**config.mk**
```make
export PLATFORM = asap7
export DESIGN_NAME = pipe_hazard_ctrl
export DESIGN_NICKNAME = d
export VERILOG_FILES = /design/src/rtl/pipe_hazard_ctrl.sv
export SDC_FILE = /design/constraint.sdc
export NUM_CORES = 1
export LEC_CHECK = 0
export BUFFER_PORTS_ARGS = -buffer_cell BUFx2_ASAP7_75t_R
export CELL_PAD_IN_SITES_DETAIL_PLACEMENT = 1
export CELL_PAD_IN_SITES_GLOBAL_PLACEMENT = 1
export CORE_UTILIZATION = 40
export CORNER = TC
export CTS_BUF_LIST = BUFx4_ASAP7_75t_R
export CTS_CLUSTER_DIAMETER = 25
export DETAILED_ROUTE_END_ITERATION = 7
export PLACE_DENSITY_LB_ADDON = 0.3
export SLEW_MARGIN = 20
export SYNTH_ARGS = -nofsm -noshare
export SYNTH_HDL_FRONTEND = slang
export SYNTH_SLANG_ARGS = --single-unit
```
**constraint.sdc**
```tcl
# times in ps, capacitances in fF
create_clock -name clk -period 610 [get_ports clk]
set_input_delay 91.5 -clock clk [delete_from_list [all_inputs] [get_ports clk]]
set_output_delay 91.5 -clock clk [all_outputs]
set_load 0.5 [all_outputs]
```
**src/rtl/pipe_hazard_ctrl.sv**
```systemverilog
// pipe_hazard_ctrl: stall/flush/redirect sequencing for the D/E/M/W pipeline registers,
// with the mult/div busy FSM and a saturating stall-cycle counter.
module pipe_hazard_ctrl #(
    parameter int          MULT_CYCLES = 5,
    parameter int          DIV_CYCLES  = 10,
    parameter logic [31:0] EXC_VECTOR  = 32'h0000_4180
) (
    input  logic        clk,
    input  logic        reset,
    input  logic        Req,
    input  logic        eret_D,
    input  logic [31:0] epc,
    input  logic [4:0]  rs_D,
    input  logic [4:0]  rt_D,
    input  logic [1:0]  Tuse_rs_D,
    input  logic [1:0]  Tuse_rt_D,
    input  logic [4:0]  A3_E,
    input  logic [4:0]  A3_M,
    input  logic [1:0]  Tnew_E,
    input  logic [1:0]  Tnew_M,
    input  logic        md_start_E,
    input  logic        md_is_div_E,
    input  logic        md_use_D,
    output logic        pc_en,
    output logic [1:0]  npc_sel,
    output logic [31:0] exc_pc,
    output logic        d_en,
    output logic        d_reset,
    output logic        e_reset,
    output logic        e_reset_pc,
    output logic        m_reset,
    output logic        req_o,
    output logic        stall,
    output logic        md_busy,
    output logic [31:0] stall_cnt
);
    localparam int MAXC = DIV_CYCLES > MULT_CYCLES ? DIV_CYCLES : MULT_CYCLES;
    localparam int CW   = $clog2(MAXC + 1) < 4 ? 4 : $clog2(MAXC + 1);

    typedef enum logic {MD_IDLE, MD_BUSY} md_state_t;

    md_state_t     state, state_n;
    logic [CW-1:0] md_cnt, md_cnt_n;
    logic          hz_rs, hz_rt, hz_md;

    assign hz_rs = (rs_D != 5'd0) & (((A3_E == rs_D) & (Tnew_E > Tuse_rs_D)) |
                                     ((A3_M == rs_D) & (Tnew_M > Tuse_rs_D)));
    assign hz_rt = (rt_D != 5'd0) & (((A3_E == rt_D) & (Tnew_E > Tuse_rt_D)) |
                                     ((A3_M == rt_D) & (Tnew_M > Tuse_rt_D)));
    assign hz_md = md_use_D & (md_busy | md_start_E);
    assign stall = ~reset & ~Req & (hz_rs | hz_rt | hz_md);
    assign md_busy = (state == MD_BUSY);
    assign exc_pc = npc_sel == 2'd1 ? EXC_VECTOR : npc_sel == 2'd2 ? epc : 32'd0;

    always_comb begin
        state_n  = state;
        md_cnt_n = md_cnt;
        if (state == MD_IDLE) begin
            if (md_start_E & ~Req) begin
                state_n  = MD_BUSY;
                md_cnt_n = md_is_div_E ? CW'(DIV_CYCLES) : CW'(MULT_CYCLES);
            end
        end else begin
            md_cnt_n = md_cnt - 1'b1;
            state_n  = md_cnt == CW'(1) ? MD_IDLE : MD_BUSY;
        end
    end

    always_comb begin
        pc_en      = 1'b1;
        d_en       = 1'b1;
        npc_sel    = 2'd0;
        d_reset    = 1'b0;
        e_reset    = 1'b0;
        e_reset_pc = 1'b0;
        m_reset    = 1'b0;
        req_o      = 1'b0;
        if (reset) begin
            pc_en      = 1'b0;
            d_en       = 1'b0;
            d_reset    = 1'b1;
            e_reset    = 1'b1;
            e_reset_pc = 1'b1;
            m_reset    = 1'b1;
        end else if (Req) begin
            npc_sel    = 2'd1;
            d_en       = 1'b0;
            d_reset    = 1'b1;
            e_reset    = 1'b1;
            e_reset_pc = 1'b1;
            m_reset    = 1'b1;
            req_o      = 1'b1;
        end else if (stall) begin
            // bubble keeps PC/BD in E so a later EPC stays correct
            pc_en   = 1'b0;
            d_en    = 1'b0;
            e_reset = 1'b1;
        end else if (eret_D) begin
            npc_sel = 2'd2;
            d_reset = 1'b1;
        end
    end

    always_ff @(posedge clk) begin
        if (reset) begin
            state     <= MD_IDLE;
            md_cnt    <= '0;
            stall_cnt <= '0;
        end else begin
            state  <= state_n;
            md_cnt <= md_cnt_n;
            if (stall & ~&stall_cnt) stall_cnt <= stall_cnt + 32'd1;
        end
    end
endmodule

```
-- After elaboration in Yosys (flattened, before gate mapping)
Cells that the tools add are included.
- input bits: 67
- output and inout bits: 75
- register bits: 37
- reductions and logical operators: 5
- $add $sub $neg: 2
- magnitude comparators: 4
- bitwise logic cells: 18
- eq/ne operators: 7
- mux-type cells: 27
- operators by type and width (kind ; number):
    32-bit two-way mux ; 2
    32-bit by 1-bit adder with 32-bit output (second input constant) ; 1
    32-bit AND reduction ; 1
    5-bit equality test ; 4
    1-bit two-way mux ; 18
    4-bit two-way mux ; 3
    1-bit bitwise AND ; 11
    5-bit nonzero test ; 2
    2-bit > comparator ; 4
    2-bit two-way mux ; 4
    1-bit OR ; 5
    4-bit by 1-bit equality test with 1-bit output (second input constant) ; 1
    4-bit by 1-bit subtractor with 4-bit output (second input constant) ; 1
    2-bit by 1-bit equality test with 1-bit output (second input constant) ; 1
    2-bit equality test (second input constant) ; 1
    1-bit inverter ; 2
    2-bit nonzero test ; 1
    1-bit zero test ; 1

-- Longest topological paths before layout
Gate-level depths: netlist (run 1).
- depth in word-level cells: 13
- mapped depth: 9

-- Least setup slack after synthesis (run 1)
Ideal clock, no wire load.
- path kind: input-to-output
- start point: input A3_E[3]
- end point: output exc_pc[0]
- stages on the path: 8
- arrival time: 320.3 ps
- path buffers: 1
- setup slack: 198.2 ps
- data required time: 518.5 ps
- cell sequence: XNOR2x2 -> AND2x2 -> AND5x1 -> OA21x2 -> NOR3x1 -> AND3x1 -> BUFx2 -> AND2x2
- cells in the longest elaborated chain, start to end: 13
- elaborated cells on any way between the ends: 18
- ends and longest elaborated chain (what ; RTL line ; RTL):
    from (decl) ; 17 ; input logic [4:0] A3_E,
    5-bit equality test (on tied branches) ; 46, 48 ;
    1-bit bitwise AND (on tied branches) ; 46, 48 ;
    1-bit OR (on tied branches) ; 46, 48 ;
    1-bit bitwise AND (on tied branches) ; 46, 48 ;
    1-bit OR (*) (2 in series) ; 51 ; assign stall = ~reset & ~Req & (hz_rs | hz_rt | hz_md);
    1-bit bitwise AND (*) ; 51 ;
    2-bit two-way mux (*) ; 93 ; end else if (stall) begin
    2-bit two-way mux (*) ; 85 ; end else if (Req) begin
    2-bit two-way mux (*) ; 78 ; if (reset) begin
    2-bit equality test ; 53 ; assign exc_pc = npc_sel == 2'd1 ? EXC_VECTOR : npc_sel == 2'd2 ? epc : 32'd0;
    32-bit two-way mux ; 53 ;
    32-bit two-way mux (*) ; 53 ;
    to (decl) ; 26 ; output logic [31:0] exc_pc,
Every way passes the cells marked *; elsewhere a longest branch is shown, timed or not.

-- Worst setup path after layout (run 1)
- start point: input rs_D[3]
- end point: output exc_pc[30]
- cells in the longest elaborated chain, start to end: 13
- elaborated cells on any way between the ends: 17
- ends and longest elaborated chain (what ; RTL line ; RTL):
    from (decl) ; 13 ; input logic [4:0] rs_D,
    5-bit equality test (on tied branches) ; 46, 47 ;
    1-bit bitwise AND (on tied branches) ; 46, 47 ;
    1-bit OR ; 46 ; assign hz_rs = (rs_D != 5'd0) & (((A3_E == rs_D) & (Tnew_E > Tuse_rs_D)) |
    1-bit bitwise AND (*) ; 46 ;
    1-bit OR (*) (2 in series) ; 51 ;
    1-bit bitwise AND (*) ; 51 ;
    2-bit two-way mux (*) ; 93 ;
    2-bit two-way mux (*) ; 85 ;
    2-bit two-way mux (*) ; 78 ;
    2-bit equality test ; 53 ;
    32-bit two-way mux ; 53 ;
    32-bit two-way mux (*) ; 53 ;
Marked as above.

==> results of run 1 <==
[cell families (layout without fill, tap and decap cells)]
kind of cell           after synthesis  count (layout)  synth area share
AND/OR/NAND/NOR                    143             143             0.338
buffers and inverters               68             201            0.0904
AO/OA/AOI/OAI                       79              79             0.235
flip-flops                          37              37             0.265
XOR/XNOR                            18              18            0.0714
[area by class of cell]
| type | instances | area [um^2] |
|---|---|---|
| flip-flops and latches | 37 | 10.8 |
| clock buffers | 6 | 0.612 |
| multi-input cells | 240 | 26.2 |
| inverters | 51 | 2.26 |
| well taps | 74 | 2.16 |
| clock inverters | 1 | 0.0583 |
| fillers | 775 | 47.8 |
| repair buffers | 143 | 10.5 |
[placed cells by master (no fill, tap or decap), types with 8 or more instances in the layout]
master      n
AO21x1     14
BUFx2     141
INVx1      49
XNOR2x2    16
OAI21x1    13
AND2x2     44
OR3x1      15
DFFHQNx1   37
NAND2x1    11
OA211x2    12
OR5x1       8
OA21x2     12
OR4x1      17
NOR2x1     14
AND3x1      9
AOI21x1     9
[metrics by stage]
step	setup slack (ps)	power, uW	hold slack [ps]	instance area, um^2
finish	92.1	152	57.6	52.5
global route	75.1	157	59.5	52.5
CTS	85.8	153	58.0	52.5
detailed placement	85.8	114	57.8	51.8
global placement	93.7	114	56.6	51.8
floorplan	198	100	54.7	40.6
[power groups by stage]
stage	Combinational [uW]	Sequential, uW	Clock, uW
final	36.7	74.2	40.9
after global routing	38.7	74.3	44.1
after CTS	37.1	74.2	41.6
after detailed placement	37.0	77.2	0
after global placement	36.7	77.2	0
after floorplan	23.6	76.7	0
[per-layer routing]
| metal | GRT usage | vias to the layer above | share of wire |
|---|---|---|---|
| M1 | - | 1455 | - |
| M2 | 0.176 | 1817 | 0.37 |
| M3 | 0.172 | 216 | 0.46 |
| M4 | 0.0295 | 100 | 0.084 |
| M5 | 0.0386 | 0 | 0.086 |
| M6 | 0 | 0 | 0 |
| M7 | 0 | - | 0 |
[flip-flops by register name, indices dropped and copies added (netlist names)]
| register | cells |
|---|---|
| md_busy | 1 |
| md_cnt | 4 |
| stall_cnt | 32 |
[worst paths after layout]
path / startpoint / endpoint / slack (ps) / cells after the start
worst max-delay path: rs_D[3] / exc_pc[30] / 92 / 9
worst min-delay path: stall_cnt[31] / stall_cnt[31] / 58 / 1
worst max register to register: stall_cnt[1] / stall_cnt[26] / 219 / 7
worst min register to register: stall_cnt[31] / stall_cnt[31] / 58 / 1
==> flow_metrics.py, run 1 <==
metrics = {
    "die": {
        "num_io_pins": 142,
        "dieArea_um2": 146,
        "num_rows": 37,
        "design.core.area_um2": 100,
        "start_util": 0.405,
        "die_w_um": 12.1,
        "die_y_um": 12.1,
    },
    "power_and_ir_drop": {
        "clkPwrFrac": 0.269,
        "p_sw_uw": 39.8,
        "power.density_mw_per_mm2": 2890,
        "switching_share": 0.262,
        "leakagePower_uw": 0.0492,
        "p_seq_frac": 0.489,
        "p_int_uw": 112,
        "combPwrFrac": 0.242,
        "vdd_drop_max_mv": 0.897,
    },
    "finish": {
        "drive_above_1_share": 0.542,
        "final_util": 0.523,
        "antenna_cells": 0,
        "nets": 545,
        "synthToLayoutAreaGrowth_pct": 29.2,
        "fin_cells": 552,
    },
    "cts": {
        "cts_sinks": 37,
        "htree_num_levels": 2,
        "cts.path.max_buffers": 2,
        "cts_tree": "done",
        "clkSlewWorstSetupHoldPaths_ps": 21,
        "cts-root-buf": "BUFx4",
        "clk_latency_ps": 55,
        "ctsResizeCount": 0,
        "postCtsSetupRepairBufs": 0,
        "cts_buffers": 5,
        "hold_buffers": 0,
    },
    "synthesis": {
        "ys.warnings.count": 1,
        "synthTopCellsByCount": "INVx1 (49), AND2x2 (44), DFFHQNx1 (37)",
        "syn_area_um2": 40.6,
        "synth_cell_types": 42,
        "netlist_top_cells_area": "DFFHQNx1 (27%), AND2x2 (9.5%), XNOR2x2 (6.3%)",
        "seq_area_frac_synth": 0.265,
        "syn-num-nets": 412,
        "yosysTopAreaCellShare": 0.265,
        "synthArstFlopShare": 0,
        "synthCells": 345,
        "yosys_most_used_dff": "DFFHQNx1",
        "synth_area_per_cell_um2": 0.118,
        "yosysTopAreaCell": "DFFHQNx1",
        "yosysMostFrequentCell": "INVx1",
        "ys_ff_latch": 37,
    },
    "flow_run": {
        "drv_cap": 0,
    },
    "timing": {
        "worstMarginPinSlew_ps": 192,
        "fmax_mhz": 1930,
        "slew_headroom": 0.401,
        "fin_skew_ps": 3.57,
        "min_period_ps": 518,
        "post-route-period-util": 0.849,
        "setup-tns-final_ps": 0,
        "rsz0062_at_grt": "no",
        "setup_violations": 0,
        "finalHoldViolations": 0,
        "drv_slew": 0,
    },
    "critical_path": {
        "worst-path-buf-inv": 2,
        "critPathLaunchType": "input pin",
        "required_ps": 519,
        "cp.arrival_ps": 426,
        "crit_type": "input pin to output port",
        "critPathTopFamily": "simple AND/OR/NAND/NOR gates",
        "crit_fanout": 33,
        "crit_path_top_delay_cell": "AND3x1",
        "endpoint_kind": "output port",
        "crit_path_max_incr_delay_ps": 110,
        "path_cells": "BUFx2 > XNOR2x2 > AND2x2 > AND5x1 > OA21x2 > NOR3x1 > AND3x1 > AND2x2 > BUFx2",
    },
    "drt": {
        "wl_m4_um": 88,
        "ant_nets": 0,
        "wl_um": 1040,
        "firstDrtPassIters": 4,
        "drcViolationCount": 0,
        "initialDrtViolationCount": 55,
        "wl_m2_um": 385,
        "avgViaCountPerCell": 6.50,
        "vias": 3588,
        "wl_m3_um": 481,
        "wl_per_cell_um": 1.89,
    },
    "placement": {
        "placedCellCount": 545,
        "hpwl_um": 875,
        "gp_congestion": 0.556,
        "portBuffers": 141,
    },
    "global_route": {
        "grtUsageTotal": 0.0851,
        "grt_pass1_vias": 3604,
        "grt_max_degree": 34,
        "grt_pass1_wl_um": 1660,
        "overflow": 0,
    },
    "run_status": {
        "status": "finished clean",
    },
    "min_path": {
        "hp-class": "flop to flop",
    },
}
No activity file was read; power rests on OpenSTA's default activity.
==> inputs of run 2 (changes only) <==
Settings changed: ABC_AREA from default to 1, CORE_UTILIZATION 40 to 35.
Clock period 610 ps to 445 ps, I/O delays scaled along.
==> flow_metrics.py, run 2 <==
metrics = {
    "finish": {
        "layout_common_cells": "BUFx2 (141), INVx1 (60), NAND2x1 (56)",
        "antenna_cells": 0,
        "largest-register": "stall_cnt",
        "seq_area_um2": 10.8,
        "drive_above_1_share": 0.397,
        "largest_reg_flops": 32,
        "fin_cells": 643,
        "multiInputGateArea_um2": 34.0,
        "nets": 623,
        "final_util": 0.450,
        "synthToLayoutAreaGrowth_pct": 25.4,
        "fill_cells": 1009,
        "layout_commonest_cell": "BUFx2",
    },
    "synthesis": {
        "yosysTopAreaCell": "DFFHQNx1",
        "synth_area_per_cell_um2": 0.116,
        "seq_area_frac_synth": 0.220,
        "yosysMostFrequentCell": "INVx1",
        "netlist_top_cells_area": "DFFHQNx1 (22%), XOR2x2 (13%), NAND2x1 (10%)",
        "synthTopCellsByCount": "INVx1 (60), NAND2x1 (56), AND3x1 (40), XOR2x2 (40), NOR2x1 (39)",
        "synth_cell_types": 30,
        "yosysTopAreaCellShare": 0.220,
        "ys.warnings.count": 1,
        "ys_ff_latch": 37,
        "synthArstFlopShare": 0,
        "yosys_most_used_dff": "DFFHQNx1",
        "syn-num-nets": 490,
        "synthCells": 423,
        "syn_area_um2": 49.1,
    },
    "drt": {
        "wl_per_cell_um": 1.92,
        "firstDrtPassIters": 4,
        "initialDrtViolationCount": 51,
        "drcViolationCount": 0,
        "ant_nets": 0,
        "vias": 4063,
        "avgViaCountPerCell": 6.32,
        "wl_um": 1240,
    },
    "placement": {
        "portBuffers": 141,
        "placedCellCount": 635,
        "hpwl_um": 1010,
        "pre_cts_ws_ps": 29.2,
        "gp_congestion": 0.541,
    },
    "timing": {
        "whs_ps": 62.8,
        "setup-tns-final_ps": 0,
        "drv_slew": 0,
        "min_period_ps": 424,
        "post-route-period-util": 0.952,
        "slew_headroom": 0.489,
        "fmax_mhz": 2360,
        "fin_skew_ps": 4.41,
        "setup_ws_ps": 21.4,
        "setup_violations": 0,
        "rsz0062_at_grt": "no",
        "worstMarginPinSlew_ps": 164,
        "finalHoldViolations": 0,
    },
    "die": {
        "num_io_pins": 142,
        "die_w_um": 13.8,
        "design.core.area_um2": 137,
        "die_y_um": 13.8,
        "num_rows": 43,
        "dieArea_um2": 192,
        "start_util": 0.359,
    },
    "critical_path": {
        "cp.arrival_ps": 357,
        "endpoint_kind": "output port",
        "cpMostUsedCell": "NAND2x1",
        "crit_fanout": 32,
        "crit_path_max_incr_delay_ps": 62,
        "worst-path-buf-inv": 3,
        "critPathTopFamily": "buffers and inverters",
        "critPathLaunchType": "flop",
        "crit_path_top_delay_cell": "DFFHQNx1",
        "crit_type": "flop to output port",
        "required_ps": 378,
        "path_cells": "INVx1 > OA21x2 > AOI21x1 > NAND2x1 > NOR2x1 > BUFx3 > NAND2x1 > OAI21x1 > BUFx2",
    },
    "cts": {
        "htree_num_levels": 2,
        "clk_latency_ps": 58,
        "ctsResizeCount": 0,
        "clkSlewWorstSetupHoldPaths_ps": 26,
        "cts_tree": "done",
        "cts_sinks": 37,
        "cts.path.max_buffers": 2,
        "cts-root-buf": "BUFx4",
        "cts_buffers": 5,
        "hold_buffers": 0,
        "postCtsSetupRepairBufs": 0,
    },
    "min_path": {
        "hp-class": "flop to flop",
    },
    "global_route": {
        "overflow": 0,
        "grt_max_degree": 37,
        "grt_pass1_vias": 4131,
        "grtUsageTotal": 0.0784,
        "grt_pass1_wl_um": 1950,
    },
    "power_and_ir_drop": {
        "switching_share": 0.309,
        "leakagePower_uw": 0.0549,
        "p_seq_frac": 0.466,
        "vdd_drop_max_mv": 1.28,
        "power.density_mw_per_mm2": 3520,
        "p_sw_uw": 67.1,
        "p_int_uw": 150,
        "clkPwrFrac": 0.277,
        "combPwrFrac": 0.258,
    },
    "run_status": {
        "status": "finished clean",
    },
    "flow_run": {
        "drv_cap": 0,
    },
}
[run 2: cell count changes after synthesis, sizes merged, moves of 14 or more]
| cell | delta |
|---|---|
| AOI21 | +25 |
| AND3 | +28 |
| NOR2 | +26 |
| NAND2 | +46 |
| OR3 | -14 |
| OR4 | -15 |
| XOR2 | +39 |
| OAI21 | +25 |
| AND2 | -34 |
[run 2: kinds of logic after synthesis]
logic type	Yosys count	share of synthesized area
simple gates	167	0.323
compound gates	89	0.213
buf+inv	82	0.0868
xor+xnor	48	0.157
flops	37	0.220
[run 2: final timing paths]
check / slack (ps) / end / start / cells past startpoint
max: 21 / exc_pc[8] / md_busy / 9
min: 63 / stall_cnt[31] / stall_cnt[31] / 1
max reg2reg: 82 / stall_cnt[1] / stall_cnt[0] / 10
min reg2reg: 63 / stall_cnt[31] / stall_cnt[31] / 1
[run 2: power groups by stage]
| stage | Clock (uW) | Sequential, uW | Combinational (uW) |
|---|---|---|---|
| floorplan | 0 | 105 | 36.2 |
| global placement | 0 | 105 | 55.9 |
| detailed placement | 0 | 105 | 56.2 |
| CTS | 61.3 | 101 | 56.4 |
| global route | 64.3 | 101 | 58.8 |
| finish | 60.0 | 101 | 55.9 |
[run 2: cell type report]
| cell class | instances | share of cell area |
|---|---|---|
| clock buffers | 5 | 0.00829 |
| repair buffers | 147 | 0.176 |
| flip-flops and latches | 37 | 0.175 |
| inverters | 61 | 0.0436 |
| clock inverters | 3 | 0.00355 |
| well taps | 86 | 0.0408 |
| multi-input cells | 304 | 0.553 |
[run 2: per-stage QoR]
stage	instance area, um^2	total power (uW)
after floorplan	49.1	141
after global placement	60.8	161
after detailed placement	60.8	161
after CTS	61.5	219
after global routing	61.5	224
final	61.5	217
[run 2: layer usage]
layer | vias up | routed length [um] | GRT usage
M1 | 1614 | - | -
M2 | 2106 | 451 | 0.154
M3 | 213 | 594 | 0.162
M4 | 130 | 78 | 0.0268
M5 | 0 | 112 | 0.0398
M6 | 0 | 0 | 0
M7 | - | 0 | 0
==> inputs of run 3 (changes only) <==
Settings changed: ABC_AREA 1 to default, CORE_UTILIZATION 35 to 33.
==> flow_metrics.py, run 3 (synthesized netlist as in run 1, its figures left out) <==
metrics = {
    "timing": {
        "post-route-period-util": 0.923,
        "finalHoldViolations": 0,
        "drv_slew": 0,
        "worstMarginPinSlew_ps": 135,
        "setup-tns-final_ps": 0,
        "setup_violations": 0,
        "fin_skew_ps": 4.15,
        "fmax_mhz": 2430,
        "min_period_ps": 411,
        "rsz0062_at_grt": "no",
        "slew_headroom": 0.578,
    },
    "critical_path": {
        "cp.arrival_ps": 344,
        "crit_type": "flop to output port",
        "critPathTopFamily": "flip-flops",
        "endpoint_kind": "output port",
        "path_cells": "INVx2 > OA21x2 > NOR3x1 > AND3x1 > BUFx3 > AND2x2 > BUFx2",
        "crit_path_top_delay_cell": "DFFHQNx1",
        "worst-path-buf-inv": 3,
        "critPathLaunchType": "flop",
        "required_ps": 378,
        "crit_fanout": 33,
        "crit_path_max_incr_delay_ps": 84,
    },
    "cts": {
        "htree_num_levels": 2,
        "cts-root-buf": "BUFx4",
        "hold_buffers": 0,
        "cts_sinks": 37,
        "cts_buffers": 5,
        "cts_tree": "done",
        "ctsResizeCount": 0,
        "cts.path.max_buffers": 2,
        "clkSlewWorstSetupHoldPaths_ps": 24,
        "postCtsSetupRepairBufs": 0,
        "clk_latency_ps": 56,
    },
    "placement": {
        "hpwl_um": 922,
        "place_area_um2": 52.4,
        "portBuffers": 141,
        "gp_congestion": 0.522,
    },
    "power_and_ir_drop": {
        "leakagePower_uw": 0.0498,
        "vdd_drop_max_mv": 2.32,
        "power.density_mw_per_mm2": 3930,
        "finalPower_uw": 208,
    },
    "global_route": {
        "m4_usage": 0.0329,
        "grt_pass1_vias": 3660,
        "grt_use_m3": 0.156,
        "overflow": 0,
        "top_usage_layer": "M2",
        "grt_pass1_wl_um": 1730,
        "grt_max_degree": 34,
        "grt_use_m2": 0.161,
        "grtUsageTotal": 0.0779,
    },
    "die": {
        "num_io_pins": 142,
        "design.core.area_um2": 120,
        "num_rows": 40,
        "start_util": 0.340,
        "die_y_um": 13.1,
        "die_w_um": 13.1,
        "dieArea_um2": 172,
    },
    "drt": {
        "vias": 3593,
        "ant_nets": 0,
        "firstDrtPassIters": 4,
        "initialDrtViolationCount": 46,
        "wl_um": 1100,
        "wl_per_cell_um": 1.96,
        "avgViaCountPerCell": 6.39,
        "drcViolationCount": 0,
    },
    "finish": {
        "drive_above_1_share": 0.546,
        "design_area_um2": 53.0,
        "synthToLayoutAreaGrowth_pct": 30.4,
        "fill_cells": 871,
        "largest-register": "stall_cnt",
        "layout_common_cells": "BUFx2 (141), INVx1 (49), AND2x2 (44)",
        "largest_reg_flops": 32,
        "nets": 549,
        "layout_commonest_cell": "BUFx2",
        "antenna_cells": 0,
    },
    "flow_run": {
        "drv_cap": 0,
    },
    "run_status": {
        "status": "finished clean",
    },
    "min_path": {
        "hp-class": "flop to flop",
    },
}
-- run 3: cell types whose count changed in the layout (fill, tap and decap cells not counted), sizes merged, moves of 10 or more --
cell	change
INV	-11
AO21	+10
XOR2	-39
AND3	-28
OAI21	-25
AND2	+34
NOR2	-26
OR3	+14
OA211	+11
OR4	+15
NAND2	-46
AOI21	-25
-- run 3: worst paths after layout --
| kind | start | to | cells after the start | slack [ps] |
|---|---|---|---|---|
| min reg2reg | stall_cnt[31] | stall_cnt[31] | 1 | 57 |
| max | md_busy | exc_pc[1] | 7 | 34 |
| min | stall_cnt[31] | stall_cnt[31] | 1 | 57 |
| max reg2reg | stall_cnt[1] | stall_cnt[25] | 7 | 56 |
-- run 3: stage by stage --
stage          instances  hold slack, ps   util  setup slack [ps]
2_1_floorplan        345            54.7      -              82.7
3_3_place_gp         555            57.3  0.438              42.8
3_5_place_dp         555            57.6  0.438              38.6
4_1_cts              562            57.6  0.443              35.0
5_1_grt              562            58.3  0.443              19.0
6_report             562            57.2  0.443              34.2
-- run 3: layout make-up --
type,instances,area (um^2),share of cell area
well taps,80,2.33,0.0440
flip-flops and latches,37,10.8,0.204
inverters,51,2.26,0.0426
clock inverters,2,0.131,0.00248
clock buffers,5,0.510,0.00963
repair buffers,147,10.8,0.204
multi-input cells,240,26.2,0.494
-- run 3: metal layers --
layer,wire [um],vias up
M1,-,1464
M2,397,1825
M3,510,197
M4,100,103
M5,94,2
M6,0,2
M7,0,-
-- run 3: power breakdown --
| part | internal, uW | total (uW) | switching, uW |
|---|---|---|---|
| Combinational | 29.4 | 51.2 | 21.8 |
| Clock | 21.9 | 55.5 | 33.6 |
| Sequential | 99.7 | 102 | 1.94 |
| Total | 151 | 208 | 57.3 |
